## src/rtl/regfile_pkg.sv

```systemverilog
`default_nettype none
// ============================================================================
// Module      : regfile_pkg
// Description : Shared constants for the register-file write arbiter slice.
//               DATA_W / ADDR_W give default widths, NUM_REGS the register
//               count, REG_ZERO the hard-wired zero register.
// Revision    : 1.0 - initial release
// ============================================================================
package regfile_pkg;

  localparam int DATA_W   = 32;
  localparam int ADDR_W   = 5;
  localparam int NUM_REGS = 2 ** ADDR_W;
  localparam int REG_ZERO = 0;

endpackage : regfile_pkg
`default_nettype wire

```

## src/rtl/regfile_write_arbiter_rr_arb2.sv

```systemverilog
`default_nettype none
// ============================================================================
// Module      : rr_arb2
// Description : Two-way round-robin arbiter, purely combinational.
// Ports       : req_i      - request vector (bit 0 = req0, bit 1 = req1)
//               enable_i   - grants are only issued while high
//               ptr_i      - current priority pointer (0 = req0 preferred)
//               grant_o    - one-hot grant (all zero when nothing granted)
//               ptr_next_o - pointer value to register after this cycle
// Revision    : 1.0 - initial release
// ============================================================================
module rr_arb2 (
  input  logic [1:0] req_i,
  input  logic       enable_i,
  input  logic       ptr_i,
  output logic [1:0] grant_o,
  output logic       ptr_next_o
);

  always_comb begin
    grant_o = 2'b00;
    if (enable_i) begin
      if (req_i == 2'b11) begin
        grant_o = ptr_i ? 2'b10 : 2'b01;
      end else begin
        grant_o = req_i;
      end
    end
  end

  // After a grant, priority moves to the other requester; otherwise it holds.
  always_comb begin
    ptr_next_o = ptr_i;
    if (grant_o[0]) begin
      ptr_next_o = 1'b1;
    end else if (grant_o[1]) begin
      ptr_next_o = 1'b0;
    end
  end

endmodule : rr_arb2
`default_nettype wire

```

## src/rtl/regfile_write_arbiter.sv

```systemverilog
`default_nettype none
// ============================================================================
// Module      : regfile_write_arbiter
// Description : Shares the register file's single write port between the ALU
//               writeback (req0) and the load writeback (req1) through a
//               one-entry output stage with round-robin arbitration.
// Ports       : clk, rst                 - clock, async active-high reset
//               reqN_valid/addr/data     - requester N write request
//               reqN_ready               - requester N accepted this cycle
//               hold                     - stall, blocks commit and accept
//               writeEn/Addr/Data        - register file write port
//               busy_mask                - one-hot of staged destination
//               pending                  - output stage occupied
// Revision    : 1.0 - initial release
// ============================================================================
module regfile_write_arbiter
  import regfile_pkg::*;
#(
  parameter int DATA_W = regfile_pkg::DATA_W,
  parameter int ADDR_W = regfile_pkg::ADDR_W
) (
  input  logic                 clk,
  input  logic                 rst,
  input  logic                 req0_valid,
  output logic                 req0_ready,
  input  logic [ADDR_W-1:0]    req0_addr,
  input  logic [DATA_W-1:0]    req0_data,
  input  logic                 req1_valid,
  output logic                 req1_ready,
  input  logic [ADDR_W-1:0]    req1_addr,
  input  logic [DATA_W-1:0]    req1_data,
  input  logic                 hold,
  output logic                 writeEn,
  output logic [ADDR_W-1:0]    writeAddr,
  output logic [DATA_W-1:0]    writeData,
  output logic [2**ADDR_W-1:0] busy_mask,
  output logic                 pending
);

  localparam int C_NREGS = 2 ** ADDR_W;

  logic              out_valid_q, out_valid_d;
  logic [ADDR_W-1:0] out_addr_q,  out_addr_d;
  logic [DATA_W-1:0] out_data_q,  out_data_d;
  logic              ptr_q,       ptr_d;

  logic              w_commit;
  logic              w_can_accept;
  logic [1:0]        w_grant;
  logic [ADDR_W-1:0] w_gnt_addr;
  logic [DATA_W-1:0] w_gnt_data;
  logic              w_load;

  // A committing stage frees itself on the same edge, so a new grant can
  // land without a bubble.
  assign w_commit     = out_valid_q & ~hold;
  assign w_can_accept = ~out_valid_q | w_commit;

  rr_arb2 u_arb (
    .req_i      ({req1_valid, req0_valid}),
    .enable_i   (w_can_accept),
    .ptr_i      (ptr_q),
    .grant_o    (w_grant),
    .ptr_next_o (ptr_d)
  );

  assign req0_ready = w_grant[0];
  assign req1_ready = w_grant[1];

  assign w_gnt_addr = w_grant[1] ? req1_addr : req0_addr;
  assign w_gnt_data = w_grant[1] ? req1_data : req0_data;

  // Writes to the zero register are acknowledged but never staged.
  assign w_load = (|w_grant) && (w_gnt_addr != ADDR_W'(REG_ZERO));

  always_comb begin
    out_valid_d = out_valid_q;
    out_addr_d  = out_addr_q;
    out_data_d  = out_data_q;
    if (w_load) begin
      out_valid_d = 1'b1;
      out_addr_d  = w_gnt_addr;
      out_data_d  = w_gnt_data;
    end else if (w_commit) begin
      out_valid_d = 1'b0;
    end
  end

  always_ff @(posedge clk or posedge rst) begin
    if (rst) begin
      out_valid_q <= 1'b0;
      out_addr_q  <= '0;
      out_data_q  <= '0;
      ptr_q       <= 1'b0;
    end else begin
      out_valid_q <= out_valid_d;
      out_addr_q  <= out_addr_d;
      out_data_q  <= out_data_d;
      ptr_q       <= ptr_d;
    end
  end

  assign writeEn   = w_commit;
  assign writeAddr = out_addr_q;
  assign writeData = out_data_q;
  assign pending   = out_valid_q;
  assign busy_mask = out_valid_q ? ({{(C_NREGS-1){1'b0}}, 1'b1} << out_addr_q)
                                 : '0;

endmodule : regfile_write_arbiter
`default_nettype wire

```

## config.mk

```make
export PLATFORM = ihp-sg13g2
export DESIGN_NAME = regfile_write_arbiter
export DESIGN_NICKNAME = d
export VERILOG_FILES = /design/src/rtl/regfile_pkg.sv /design/src/rtl/regfile_write_arbiter_rr_arb2.sv /design/src/rtl/regfile_write_arbiter.sv
export SDC_FILE = /design/constraint.sdc
export NUM_CORES = 1
export LEC_CHECK = 0
export BUFFER_PORTS_ARGS = -buffer_cell sg13g2_buf_2
export CORE_ASPECT_RATIO = 1.1
export CORE_MARGIN = 24
export CORE_UTILIZATION = 45
export DETAILED_ROUTE_END_ITERATION = 10
export GPL_TIMING_DRIVEN = 0
export PLACE_DENSITY = 0.79
export SLEW_MARGIN = 20
export SYNTH_ARGS = -nofsm -noshare
export SYNTH_HDL_FRONTEND = slang
export SYNTH_SLANG_ARGS = --single-unit
```

## constraint.sdc

```tcl
create_clock -name clk -period 1.6 [get_ports clk]
set_input_delay 0.24 -clock clk [delete_from_list [all_inputs] [get_ports clk]]
set_output_delay 0.24 -clock clk [all_outputs]
set_load 0.1 [all_outputs]
```

==> flow_summary.json <==
{
  "status": "completed",
  "nWellTaps": 0,
  "io_pins": 152,
  "p_int_mw": 2.54,
  "port-buffer-count": 151,
  "drv_slew": 0,
  "synth_top_cell_by_area": "dfrbpq_1",
  "wl_metal4_um": 548,
  "wl_per_cell_um": 27.7,
  "gp_congestion": 0.629,
  "synth.distinct_cells": 21,
  "finalWirelength_um": 14400,
  "critPathRequiredTime_ns": 1.36,
  "synth_fp_nets": 397,
  "cp_max_fo": 8,
  "layout-drive-gt1-share": 0.402,
  "yosysSeqAreaShare": 0.439,
  "metal3_length_um": 7010,
  "synth_area_um2": 4360,
  "dp.final_hpwl_um": 12100,
  "drv_fanout": 0,
  "setup_viol_count_final": 0,
  "syn2layout_area_growth_pct": 46.9,
  "p_clk_frac": 0.100,
  "dpl-instance-area_um2": 6090,
  "p_comb_frac": 0.516,
  "grt_max_degree": 9,
  "power.switching_mw": 2.24,
  "first_global_vias": 3033,
  "max_cap_viol_count": 0,
  "worst_ep_arrival_time_ns": 1.30,
  "grt_overflow": 0,
  "skew_ns": 0.00387,
  "die_area_um2": 21400,
  "synth_top_cell_area_share": 0.439,
  "power_density_nw_per_um2": 747,
  "clock.fmax_mhz": 650,
  "hold_buffers": 0,
  "fin_crit_sh": 0.962,
  "cts_buffers": 9,
  "die_w_um": 142,
  "synth_cells": 318,
  "worstSetupPathType": "flip-flop to output port",
  "p_leak_nw": 221,
  "detail_route.iter0.violations": 179,
  "num_antenna_cells": 0,
  "worst_slew_pin_slew_ns": 0.243,
  "fin_nets": 596,
  "core_area_um2": 9200,
  "clk_pin_slew_ns": 0.04,
  "antenna_found_initial": 0,
  "switching_share": 0.469,
  "grt_usage": 0.0908,
  "clock_latency_ns": 0.23,
  "antenna_left": 0,
  "num_rows": 26,
  "ir_drop_mv": 7.07,
  "worstSetupStartpointType": "flip-flop",
  "post-route-min-period_ns": 1.54,
  "drtPass1Iterations": 4,
  "cts_root_buffer": "buf_4",
  "yosys_warnings": 1,
  "dr_total_vias": 3002,
  "initial_utilization": 0.474,
  "cts_max_level": 3,
  "avgSynthCellArea_um2": 13.7,
  "cts_buffer_depth": 2,
  "hp-class": "primary input to flip-flop",
  "die_y_um": 151,
  "cp-end-kind": "output port",
  "viasPerCell": 5.75,
  "yosys-top-cells-area": "dfrbpq_1 44%, a22oi_1 9.5%, inv_1 9.1%",
  "ys_ff_latch": 39,
  "final.setup.tns_ns": 0,
  "seq_power_share": 0.384,
  "cts.sinks": 39,
  "cts_tree": "done",
  "worst-r2r-setup-slack_ns": 0.11,
  "drcViolationCount": 0,
  "drt-metal2-wl_um": 6890,
  "final_area_um2": 6400,
  "grt_pass1_wl_um": 21000,
  "finalHoldViolCount": 0,
  "relSlewSlack": 0.903
}
[layout by cell type, fill, tap and decap left out, types with 6 or more instances in the layout]
cell / instances
o21ai_1: 36
nor2_1: 15
buf_8: 11
nor3_2: 8
nand3_1: 6
nand4_1: 36
dfrbpq_1: 34
buf_4: 18
a22oi_1: 38
inv_1: 73
buf_2: 155
nand2_1: 10
nor2_2: 11
buf_1: 47
[path summary, 6_finish.rpt]
path	start	end	cells past startpoint
max in group asynchronous	rst	writeData[21]	5
setup reg to reg	ptr_q	writeData[6]	10
hold / removal	req0_valid	ptr_q	3
setup / recovery	writeAddr[3]	busy_mask[20]	7
hold reg to reg	writeData[30]	writeData[30]	2
min in group asynchronous	rst	writeData[28]	3
[synth_stat cells]
cell type and n:
nand3_1 6, nor4_1 2, buf_2 1, a22oi_1 38
buf_4 3, buf_8 7, and3_1 1, nand2_1 10
inv_1 73, o21ai_1 36, dfrbpq_1 39, buf_1 17
mux2_1 1, a21oi_1 3, nor2b_1 4, nor3_1 8
nand4_1 36, a221oi_1 1, nor2_1 26, nand2_2 1
nand2b_1 5
[worst max-delay path, cell delays in order (launching register included)]
cell      delay [ns]
dfrbpq_2        0.19
buf_1           0.11
buf_2           0.14
nor2_1          0.12
nand3_1         0.12
buf_4           0.12
nor2_2          0.05
buf_2           0.22
[registers in the layout, indices dropped and copies added, names as in the netlist]
name,flops
ptr_q,1
pending,1
writeData,32
writeAddr,5
[layer usage]
metal	vias to the layer above	GRT usage	part of all wire
Metal4	0	0	0.038
Metal1	1510	-	-
Metal3	106	0.151	0.49
Metal5	-	0	0
Metal2	1386	0.221	0.48
[repair_timing]
action                     CTS  global route
setup buffers                2             2
pin swaps                    2             1
setup endpoints to repair   32            43
resized for setup            3            15
[cell families (layout without fill, tap and decap cells)]
family,Yosys count,count (layout),share of synthesized area
compound gates,78,78,0.179
buf+inv,101,305,0.170
flops,39,39,0.439
mux,1,1,0.00417
simple gates,99,99,0.208
[power by group through the flow]
stage / clock network, mW / logic, mW / registers (mW)
6_report: 0.478 / 2.47 / 1.83
5_1_grt: 0.531 / 2.59 / 1.86
4_1_cts: 0.485 / 2.44 / 1.83
3_5_place_dp: 0 / 2.42 / 1.84
3_3_place_gp: 0 / 2.35 / 1.84
2_1_floorplan: 0 / 0.812 / 2.87
[layout make-up]
type	instances	area (um2)
buffer	28	357
clock buffer	15	174
clock inverter	1	5.44
fill	461	2800
inverter	73	399
multi-input combinational	178	1810
sequential	39	1920
timing repair buffer	188	1740
[stage by stage]
stage / worst slack [ns] / std cells / hold WS (ns) / utilization / total power [mW]
2_1_floorplan: -0.217 / 318 / 0.279 / - / 3.68
4_1_cts: 0.0128 / 520 / 0.201 / 0.685 / 4.76
3_5_place_dp: -0.248 / 502 / 0.288 / 0.662 / 4.27
6_report: 0.0607 / 522 / 0.210 / 0.695 / 4.78
3_3_place_gp: 0.146 / 469 / 0.275 / 0.636 / 4.18
5_1_grt: -0.0259 / 522 / 0.205 / 0.695 / 4.98
Note: power is estimated with default switching activity, not from simulation.
